$ cat src/rtl/mdr_load_unit.sv
// Memory data register: issues a load wait, captures mem_data on mem_valid and extracts/extends the addressed field.
// Result lands on the falling edge that samples mem_valid; no backpressure, the unit waits in WAIT until valid, flush or timeout.
module mdr_load_unit #(
  parameter int BUS_WIDTH      = 32,
  parameter int OFF_W          = 2,
  parameter int TIMEOUT_CYCLES = 16,
  parameter int TMR_W          = 8
) (
  input  logic                 clk,
  input  logic                 rst,
  input  logic                 start,
  input  logic [2:0]           funct3,
  input  logic [OFF_W-1:0]     addr_lo,
  input  logic                 flush,
  input  logic [BUS_WIDTH-1:0] mem_data,
  input  logic                 mem_valid,
  output logic [BUS_WIDTH-1:0] data_out,
  output logic [BUS_WIDTH-1:0] raw_out,
  output logic                 busy,
  output logic                 data_valid,
  output logic                 done,
  output logic                 err_align,
  output logic                 err_timeout
);

  localparam logic [1:0] S_IDLE = 2'd0;
  localparam logic [1:0] S_WAIT = 2'd1;
  localparam logic [1:0] S_HOLD = 2'd2;

  localparam logic [TMR_W-1:0] TMO_LAST =
    (TIMEOUT_CYCLES == 0) ? '0 : TMR_W'(TIMEOUT_CYCLES - 1);

  logic [1:0]           state;
  logic [2:0]           f3_q;
  logic [OFF_W-1:0]     off_q;
  logic [TMR_W-1:0]     cnt;
  logic                 illegal;
  logic [BUS_WIDTH-1:0] shifted;
  logic [BUS_WIDTH-1:0] ext;
  logic [7:0]           fld_b;
  logic [15:0]          fld_h;
  logic [31:0]          fld_w;

  assign busy       = (state == S_WAIT);
  assign data_valid = (state == S_HOLD);

  // Alignment is judged on the live request, before anything is latched.
  always_comb begin
    illegal = 1'b0;
    case (funct3)
      3'b000, 3'b100: illegal = 1'b0;
      3'b001, 3'b101: illegal = addr_lo[0];
      3'b010:         illegal = (addr_lo[1:0] != 2'b00);
      3'b110:         illegal = (BUS_WIDTH == 32) || (addr_lo[1:0] != 2'b00);
      3'b011:         illegal = (BUS_WIDTH == 32) || (addr_lo != '0);
      default:        illegal = 1'b1;
    endcase
  end

  assign shifted = mem_data >> {off_q, 3'b000};
  assign fld_b   = shifted[7:0];
  assign fld_h   = shifted[15:0];
  assign fld_w   = shifted[31:0];

  always_comb begin
    ext = shifted;
    case (f3_q)
      3'b000:  ext = BUS_WIDTH'($signed(fld_b));
      3'b001:  ext = BUS_WIDTH'($signed(fld_h));
      3'b010:  ext = BUS_WIDTH'($signed(fld_w));
      3'b100:  ext = BUS_WIDTH'(fld_b);
      3'b101:  ext = BUS_WIDTH'(fld_h);
      3'b110:  ext = BUS_WIDTH'(fld_w);
      default: ext = shifted;
    endcase
  end

  always_ff @(negedge clk or negedge rst) begin
    if (!rst) begin
      state       <= S_IDLE;
      f3_q        <= '0;
      off_q       <= '0;
      cnt         <= '0;
      data_out    <= '0;
      raw_out     <= '0;
      done        <= 1'b0;
      err_align   <= 1'b0;
      err_timeout <= 1'b0;
    end else begin
      done <= 1'b0;
      case (state)
        S_IDLE, S_HOLD: begin
          if (start) begin
            f3_q        <= funct3;
            off_q       <= addr_lo;
            cnt         <= '0;
            err_timeout <= 1'b0;
            err_align   <= illegal;
            state       <= illegal ? S_IDLE : S_WAIT;
          end
        end
        S_WAIT: begin
          if (flush) begin
            state <= S_IDLE;
          end else if (mem_valid) begin
            raw_out  <= mem_data;
            data_out <= ext;
            done     <= 1'b1;
            state    <= S_HOLD;
          end else if ((TIMEOUT_CYCLES != 0) && (cnt == TMO_LAST)) begin
            err_timeout <= 1'b1;
            state       <= S_IDLE;
          end else begin
            cnt <= cnt + TMR_W'(1);
          end
        end
        default: state <= S_IDLE;
      endcase
    end
  end

endmodule

$ cat config.mk
export PLATFORM = asap7
export DESIGN_NAME = mdr_load_unit
export DESIGN_NICKNAME = d
export VERILOG_FILES = /design/src/rtl/mdr_load_unit.sv
export SDC_FILE = /design/constraint.sdc
export NUM_CORES = 1
export LEC_CHECK = 0
export BUFFER_PORTS_ARGS = -buffer_cell BUFx4_ASAP7_75t_R
export CORE_AREA = 1 1 14.5 14.7
export CORNER = WC
export CTS_CLUSTER_SIZE = 30
export DETAILED_ROUTE_END_ITERATION = 12
export DIE_AREA = 0 0 15.5 15.7
export PLACE_DENSITY_LB_ADDON = 0.25
export SYNTH_ARGS = -nofsm -noshare
export SYNTH_HDL_FRONTEND = slang
export SYNTH_SLANG_ARGS = --single-unit
$ cat constraint.sdc
# times in ps, capacitances in fF
create_clock -name clk -period 462 [get_ports clk]
set_input_delay 23.1 -clock clk [delete_from_list [all_inputs] [get_ports clk]]
set_output_delay 23.1 -clock clk [all_outputs]
set_load 1 [all_outputs]
==> results of run 1 <==
## worst max path at each step
stage	to	slack [ps]	depth (start not counted)
2_1_floorplan	data_out[16]	-92	8
5_1_grt	data_valid	-122	3
3_5_place_dp	data_out[8]	-144	8
6_report	data_valid	-105	3
4_1_cts	busy	-110	3
3_3_place_gp	data_out[9]	-136	8
## critical path, delay by kind of cell, from the launching register on
| family | cells | cell delay, ps |
|---|---|---|
| and+or+nand+nor | 1 | 37 |
| DFF | 1 | 101 |
| buffers and inverters | 2 | 52 |
## report_power, final
group / leakage [nW] / internal (mW) / switching (mW)
sequential: 194 / 0.203 / 0.0217
combinational: 835 / 0.179 / 0.114
clock: 53.0 / 0.0671 / 0.0965
total: 1080 / 0.449 / 0.232
## registers in the layout (all words and copies together), names as in the netlist
signal	flops
raw_out	32
cnt	8
err_align	1
data_out	32
state	2
err_timeout	1
f3_q	3
done	1
off_q	2
## metal layers
layer | part of all wire | vias to the layer above
M1 | - | 2123
M2 | 0.34 | 2931
M3 | 0.51 | 363
M4 | 0.11 | 108
M5 | 0.048 | 0
M6 | 0 | 0
M7 | 0 | -
## area by class of cell
| type | instances | area (sq um) | area share |
|---|---|---|---|
| clock buffer | 11 | 1.33 | 0.0140 |
| clock inverter | 84 | 3.67 | 0.0387 |
| inverter | 91 | 4.40 | 0.0463 |
| multi-input combinational | 244 | 25.2 | 0.265 |
| sequential | 82 | 31.1 | 0.327 |
| tap | 100 | 2.92 | 0.0307 |
| tie | 82 | 3.59 | 0.0377 |
| timing repair buffer | 233 | 22.8 | 0.240 |
## cells by family (layout without fill, tap and decap cells)
family                 Yosys count  in the layout
AO/OA/AOI/OAI                  133            134
XOR/XNOR                         1              1
buffers and inverters          117            419
flip-flops                      82             82
other                            1             82
AND/OR/NAND/NOR                109            109
## metrics by stage
step	cell area, sq um	total power, mW	hold slack, ps	setup WS (ps)	setup TNS (ps)
6_report	95.0	0.682	92.8	-105	-4031
3_3_place_gp	82.3	0.484	84.8	-136	-8614
2_1_floorplan	66.1	0.378	80.0	-92.4	-3266
3_5_place_dp	82.3	0.486	83.7	-144	-8787
4_1_cts	93.1	0.669	92.8	-110	-4217
5_1_grt	95.0	0.716	96.7	-122	-5046
## timing repair
item / CTS / global route
gates cloned: 1 / 0
pin swaps: 2 / 1
setup buffers: 56 / 21
endpoints found under the setup margin: 119 / 106
resized for setup: 95 / 16
## cells in the final DEF, fill, tap and decap left out, drive strengths merged
master,n
XOR2,1
AND2,32
DFFASRHQN,82
OR3,4
BUF,244
OAI22,1
OR2,12
AO211,1
OA22,1
OA21,41
AO32,1
AND5,1
AO22,9
AND3,4
OA211,16
TIEHI,82
AO21,31
OR4,4
OAI21,2
AO221,17
AOI22,10
INV,175
NOR2,3
NAND2,48
AOI21,4
AND4,1
==> results.json, run 1 <==
{
  "synth_area_sq_um": 62.2,
  "cts_buffers": 9,
  "synthAdderAreaFrac": 0,
  "crit_start": "state[1]",
  "end_kind": "primary output",
  "fin_nets": 867,
  "m3_usage": 0.174,
  "synth_compound_area_frac": 0.245,
  "cts.htree.levels": 3,
  "vias_per_cell": 5.96,
  "dr.pass1.iters": 4,
  "async_flop_share": 1.00,
  "gp_congestion": 0.568,
  "yosys.area.top_type": "DFFASRHQNx1",
  "cts_tree": "done",
  "slowest_delay_ps": 101,
  "cts_hold_buf": 0,
  "yosysWarnings": 1,
  "grt_busiest_layer": "M3",
  "fillers": 1024,
  "io_pins": 111,
  "grt_pass1_vias": 5608,
  "reg2reg_slack_ps": 4,
  "root_buffer": "BUFx4",
  "initial_core_util": 0.343,
  "drc": 0,
  "grt_max_degree": 36,
  "slowest_stage": "DFFASRHQNx1",
  "failed_checks": "negative setup slack",
  "drv_cap": 0,
  "ys_ff_latch": 82,
  "cp-start-kind": "register",
  "die_height_um": 15.7,
  "fin_ws_ps": -105,
  "required_ps": 439,
  "dp_hpwl_um": 1210,
  "yosysMostFrequentCell": "INVx1",
  "power.leakage_nw": 1080,
  "drtIter0Drc": 191,
  "clkSlewWorstSetupHoldPaths_ps": 21,
  "synth_xor_area_frac": 0.00258,
  "fp.dieW_um": 15.5,
  "routed-wl-m3_um": 839,
  "slew_viol_final": 0,
  "peakVddDrop_uv": 2110,
  "rows": 50,
  "via_count": 5525,
  "slew_headroom": 0.560,
  "r2r-end": "data_out[21]",
  "synthTopCellsByArea": "DFFASRHQNx1 50%, NAND2x1 6.8%, OA21x2 6.7%",
  "cellPowerDensity_nw_per_um2": 7180,
  "finalHoldViolCount": 0,
  "ys_top_cells_by_count": "90 x INVx1, 82 x DFFASRHQNx1, 48 x NAND2x1, 41 x OA21x2, 32 x AND2x2",
  "grt_pass1_wl_um": 2620,
  "synth_comb_area_leader": "compound AO/OA/AOI/OAI gates",
  "status": "complete, but fails checks",
  "core_sq_um": 182,
  "fin_cells": 927,
  "wl_m2_um": 554,
  "dr_wl_m4_um": 175,
  "syn_area_per_cell_sq_um": 0.140,
  "area_growth_pct": 52.8,
  "drive_gt1_frac": 0.461,
  "r2r-start": "state[0]",
  "antenna_cells": 0,
  "clockBufferDepth": 2,
  "die_area_sq_um": 243,
  "synth_top_area_share": 0.500,
  "placed_cells": 755,
  "rsz0062_at_grt": "yes",
  "finClkSkew_ps": 8.84,
  "drtAntennaViolNets": 0,
  "track_usage": 0.0848,
  "critPathKind": "register to primary output",
  "worst_pin_slew_ps": 141,
  "r2r_cells": 7,
  "hp-class": "register to register",
  "finalSetupViolations": 80,
  "wl_um": 1650,
  "synth-seq-area-share": 0.500,
  "synth_ff_type": "DFFASRHQNx1",
  "port_buffers": 110,
  "min_path_cells": 1,
  "globalRouteOverflowTotal": 0,
  "min_to": "cnt[2]",
  "use_m2": 0.163,
  "routedWlPerCell_um": 1.78,
  "synth_cells": 443,
  "synth_simple_gate_area_share": 0.155,
  "grt.m4_usage": 0.0422,
  "ys_types": 32,
  "cts.sinks": 82,
  "hold_path.startpoint": "cnt[2]",
  "cp_cell_sequence": "INVx1 > AND2x2 > BUFx6f",
  "fin_util": 0.524,
  "clkLatencyLatePin_ps": 123,
  "worst-endpoint-arrival_ps": 544,
  "crit_path_max_fanout": 3
}
No activity file was read; power rests on OpenSTA's default activity.
==> run 2: changes to the inputs <==
ABC_CLOCK_PERIOD_IN_PS = 540   (was not set)
clock period = 540 ps   (was 462 ps; I/O delays follow)
==> results.json, run 2 (synthesis results as in run 1) <==
{
  "cellPowerDensity_nw_per_um2": 6370,
  "drv_cap": 0,
  "required_ps": 513,
  "grt_pass1_vias": 5362,
  "holdWs_ps": 92.4,
  "root_buffer": "BUFx4",
  "p_int_uw": 399,
  "layout_common_cells": "155 x INVx1, 100 x BUFx2, 82 x DFFASRHQNx1, 82 x TIEHIx1, 50 x BUFx4",
  "via_count": 5486,
  "placed_cells": 744,
  "routedWlPerCell_um": 1.74,
  "io_pins": 111,
  "slew_headroom": 0.561,
  "grt_max_degree": 37,
  "rsz0062_at_grt": "yes",
  "globalRouteOverflowTotal": 0,
  "clockBufferDepth": 2,
  "place_ws_ps": -106,
  "slew_viol_final": 0,
  "fin_ws_ps": -73.2,
  "cp-start-kind": "register",
  "finalSetupViolations": 69,
  "cts_hold_buf": 0,
  "core_sq_um": 182,
  "hold_path.startpoint": "cnt[7]",
  "fin_nets": 858,
  "combPwrFrac": 0.418,
  "clkLatencyLatePin_ps": 124,
  "hp-class": "register to register",
  "fin_util": 0.520,
  "drive_gt1_frac": 0.456,
  "multiInputGateArea_sq_um": 25.1,
  "clkSlewWorstSetupHoldPaths_ps": 19,
  "cts_buffers": 9,
  "vias_per_cell": 5.96,
  "drtIter0Drc": 96,
  "end_kind": "primary output",
  "cts.htree.levels": 3,
  "fin_cells": 921,
  "fp.dieW_um": 15.5,
  "die_height_um": 15.7,
  "fillers": 1014,
  "regArea_sq_um": 31.1,
  "power.share.sequential": 0.319,
  "power.leakage_nw": 1070,
  "cts.sinks": 82,
  "die_area_sq_um": 243,
  "area_growth_pct": 51.9,
  "track_usage": 0.0821,
  "status": "complete, but fails checks",
  "initial_core_util": 0.343,
  "dr.pass1.iters": 4,
  "port_buffers": 110,
  "finClkSkew_ps": 8.86,
  "crit_path_max_fanout": 2,
  "failed_checks": "negative setup slack",
  "critPathKind": "register to primary output",
  "reg2reg_slack_ps": 65,
  "cts_tree": "done",
  "layout_commonest_cell": "INVx1",
  "peakVddDrop_uv": 1740,
  "worst_pin_slew_ps": 140,
  "finalHoldViolCount": 0,
  "reg_top3": "data_out (32), raw_out (32), cnt (8)",
  "power_switching_share": 0.334,
  "p_switching_uw": 201,
  "dp_hpwl_um": 1190,
  "crit_start": "state[1]",
  "drc": 0,
  "rows": 50,
  "drtAntennaViolNets": 0,
  "worst-endpoint-arrival_ps": 586,
  "grt_pass1_wl_um": 2530,
  "wl_um": 1610,
  "r2r-start": "off_q[0]",
  "gp_congestion": 0.558,
  "clock_power_share": 0.263,
  "antenna_cells": 0
}
run 2: changes by cell type in the layout (fill, tap and decap cells not counted):
cell	delta
INVx3	+1
INVx2	+1
BUFx24	+1
BUFx3	+5
BUFx12f	-1
BUFx2	-7
AND3x1	+1
BUFx6f	-4
BUFx5	+1
AND3x2	-1
OA211x2	-1
BUFx4f	-2
run 2: power groups by stage:
stage	clock network, mW	registers, mW	logic [mW]
6_report	0.158	0.192	0.251
5_1_grt	0.172	0.194	0.264
4_1_cts	0.159	0.191	0.236
3_5_place_dp	0.0265	0.196	0.191
3_3_place_gp	0.0265	0.195	0.190
2_1_floorplan	0.0265	0.192	0.105
run 2: layer usage:
metal	up-vias	GRT usage	wire, um	share of wire
M7	-	0	0	0
M6	0	0	0	0
M5	0	0.0407	85	0.053
M4	108	0.0380	151	0.094
M3	348	0.168	820	0.51
M2	2925	0.156	549	0.34
M1	2105	-	-	-
run 2: metrics by stage:
stage	setup TNS [ps]	instance area (sq um)	power [mW]
5_1_grt	-2616	94.4	0.629
2_1_floorplan	-1107	66.1	0.324
3_3_place_gp	-6070	81.2	0.411
6_report	-1656	94.4	0.601
4_1_cts	-1908	92.2	0.586
3_5_place_dp	-6171	81.2	0.413
run 2: final cells by class:
| type | count | area share |
|---|---|---|
| clock inverters | 86 | 0.0401 |
| multi-input cells | 243 | 0.266 |
| tie cells | 82 | 0.0380 |
| inverters | 91 | 0.0468 |
| well taps | 100 | 0.0309 |
| repair buffers | 225 | 0.231 |
| clock buffers | 12 | 0.0187 |
| flip-flops and latches | 82 | 0.329 |
run 2: timing repair:
action                                  in CTS  in global routing
setup buffers                               55                 25
endpoints found under the setup margin      69                 69
resized for setup                           89                 18
pin swaps                                    2                  0
run 2: final timing paths:
path / to / cells past startpoint
max reg2reg: data_out[17] / 5
min reg2reg: cnt[7] / 1
min: cnt[7] / 1
max in group asynchronous: raw_out[8] / 2
min in group asynchronous: raw_out[21] / 1
max: busy / 3
run 2: worst max-delay path: stages, from the launching register on:
cell,delay [ps]
DFFASRHQNx1,96
BUFx3,38
AND2x2,33
BUFx6f,26
==> run 3: changes to the inputs <==
ABC_CLOCK_PERIOD_IN_PS = 790   (was 540)
clock period = 790 ps   (was 540 ps; I/O delays follow)
==> results.json, run 3 (synthesis results as in run 1) <==
{
  "status": "finished clean",
  "crit_family": "flip-flops",
  "area_growth_pct": 36.1,
  "cp-start-kind": "register",
  "finalHoldViolCount": 0,
  "cp-endpoint": "busy",
  "critPathBufInv": 2,
  "cts.htree.levels": 3,
  "layout_common_cells": "173 x INVx1, 119 x BUFx4, 82 x DFFASRHQNx1, 82 x TIEHIx1, 48 x NAND2x1",
  "dp_hpwl_um": 1150,
  "cellPowerDensity_nw_per_um2": 4290,
  "fp.dieW_um": 15.5,
  "drtIter0Drc": 135,
  "wl_m2_um": 500,
  "dr.pass1.iters": 4,
  "worst_pin_slew_ps": 238,
  "r2r_cells": 5,
  "finClkSkew_ps": 9.31,
  "antenna_cells": 0,
  "initial_core_util": 0.343,
  "root_buffer": "BUFx4",
  "clkLatencyLatePin_ps": 125,
  "crit_path_max_fanout": 5,
  "layout_commonest_cell": "INVx1",
  "p_switching_uw": 125,
  "grt_pass1_wl_um": 2410,
  "drtAntennaViolNets": 0,
  "r2r-end": "data_out[21]",
  "rsz0062_at_grt": "no",
  "dr_wl_m4_um": 159,
  "grt_pass1_vias": 5032,
  "hp-class": "register to register",
  "placed_cells": 720,
  "end_kind": "primary output",
  "gp_congestion": 0.558,
  "slowest_delay_ps": 101,
  "power.share.sequential": 0.366,
  "total_power_uw": 363,
  "via_count": 4995,
  "cts_hold_buf": 0,
  "slowest_stage": "DFFASRHQNx1",
  "reg_top3": "data_out (32), raw_out (32), cnt (8)",
  "combPwrFrac": 0.349,
  "drc": 0,
  "clockBufferDepth": 2,
  "slew_viol_final": 0,
  "highest_layer": "M5",
  "finalSetupViolations": 0,
  "globalRouteOverflowTotal": 0,
  "routedWlPerCell_um": 1.82,
  "critPathKind": "register to primary output",
  "final_area_sq_um": 84.6,
  "cts.sinks": 82,
  "worst-endpoint-arrival_ps": 735,
  "required_ps": 751,
  "dpl-instance-area_sq_um": 79.1,
  "worst-path-stages": 3,
  "cp_cell_sequence": "INVx1 > AND2x2 > BUFx4",
  "die_height_um": 15.7,
  "die_area_sq_um": 243,
  "vias_per_cell": 6.10,
  "cts_buffers": 9,
  "clkSlewWorstSetupHoldPaths_ps": 19,
  "drive_gt1_frac": 0.352,
  "routed-wl-m3_um": 757,
  "final.setup.tns_ps": 0,
  "reg2reg_slack_ps": 219,
  "port_buffers": 110,
  "cts.repair.resized": 0,
  "io_pins": 111,
  "crit_start": "state[0]",
  "track_usage": 0.0775,
  "cts_tree": "done",
  "clock_power_share": 0.285,
  "holdWs_ps": 83.7,
  "p_int_uw": 237,
  "grt_max_degree": 39,
  "fin_nets": 756,
  "power_switching_share": 0.343,
  "drv_cap": 0,
  "wl_um": 1490,
  "r2r-start": "off_q[1]",
  "fin_cells": 819,
  "slew_headroom": 0.257,
  "rows": 50,
  "core_sq_um": 182,
  "peakVddDrop_uv": 1200,
  "power.leakage_nw": 868
}
-- run 3: changes by cell type in the layout (fill, tap and decap cells not counted), sizes merged --
cell / change
BUF: -104
INV: +2
-- run 3: worst min path at each step --
stage | startpoint | to | slack, ps | cells after the start
floorplan | data_out[10] | data_out[10] | 80 | 1
global placement | data_out[10] | data_out[10] | 85 | 1
CTS | data_out[10] | data_out[10] | 85 | 1
detailed placement | data_out[10] | data_out[10] | 85 | 1
global route | data_out[13] | data_out[13] | 87 | 1
finish | data_out[10] | data_out[10] | 84 | 1
-- run 3: timing repair --
action / in CTS / in global routing
hold endpoints to repair: 0 / 0
setup endpoints to repair: 1 / 0
setup buffers: 2 / 0
-- run 3: power by group through the flow --
stage | logic [mW] | registers [mW] | clock network, mW
floorplan | 0.0717 | 0.131 | 0.0181
global placement | 0.127 | 0.134 | 0.0181
detailed placement | 0.128 | 0.134 | 0.0181
CTS | 0.128 | 0.133 | 0.104
global route | 0.134 | 0.134 | 0.113
finish | 0.127 | 0.133 | 0.103
-- run 3: layout make-up --
cell class / instances / area, sq um
inverters: 91 / 4.02
well taps: 100 / 2.92
multi-input cells: 243 / 25.1
fillers: 1027 / 96.9
clock inverters: 88 / 4.02
clock buffers: 10 / 1.36
repair buffers: 123 / 12.6
flip-flops and latches: 82 / 31.1
tie cells: 82 / 3.59
-- run 3: metrics by stage --
stage | util | setup slack (ps)
3_5_place_dp | 0.436 | 11.0
2_1_floorplan | - | 41.4
5_1_grt | 0.466 | 2.24
4_1_cts | 0.466 | 14.1
3_3_place_gp | 0.436 | 13.5
6_report | 0.466 | 15.9
-- run 3: worst reg2reg max path, stage delays in order, from the launching register on --
cell and delay [ps]:
DFFASRHQNx1 182, INVx1 101, AND2x2 71, AO22x2 49, OA211x2 83, AO221x2 70
-- run 3: per-layer routing --
layer | GRT usage | vias up
M1 | - | 1901
M2 | 0.149 | 2644
M3 | 0.155 | 352
M4 | 0.0393 | 98
M5 | 0.0377 | 0
M6 | 0 | 0
M7 | 0 | -
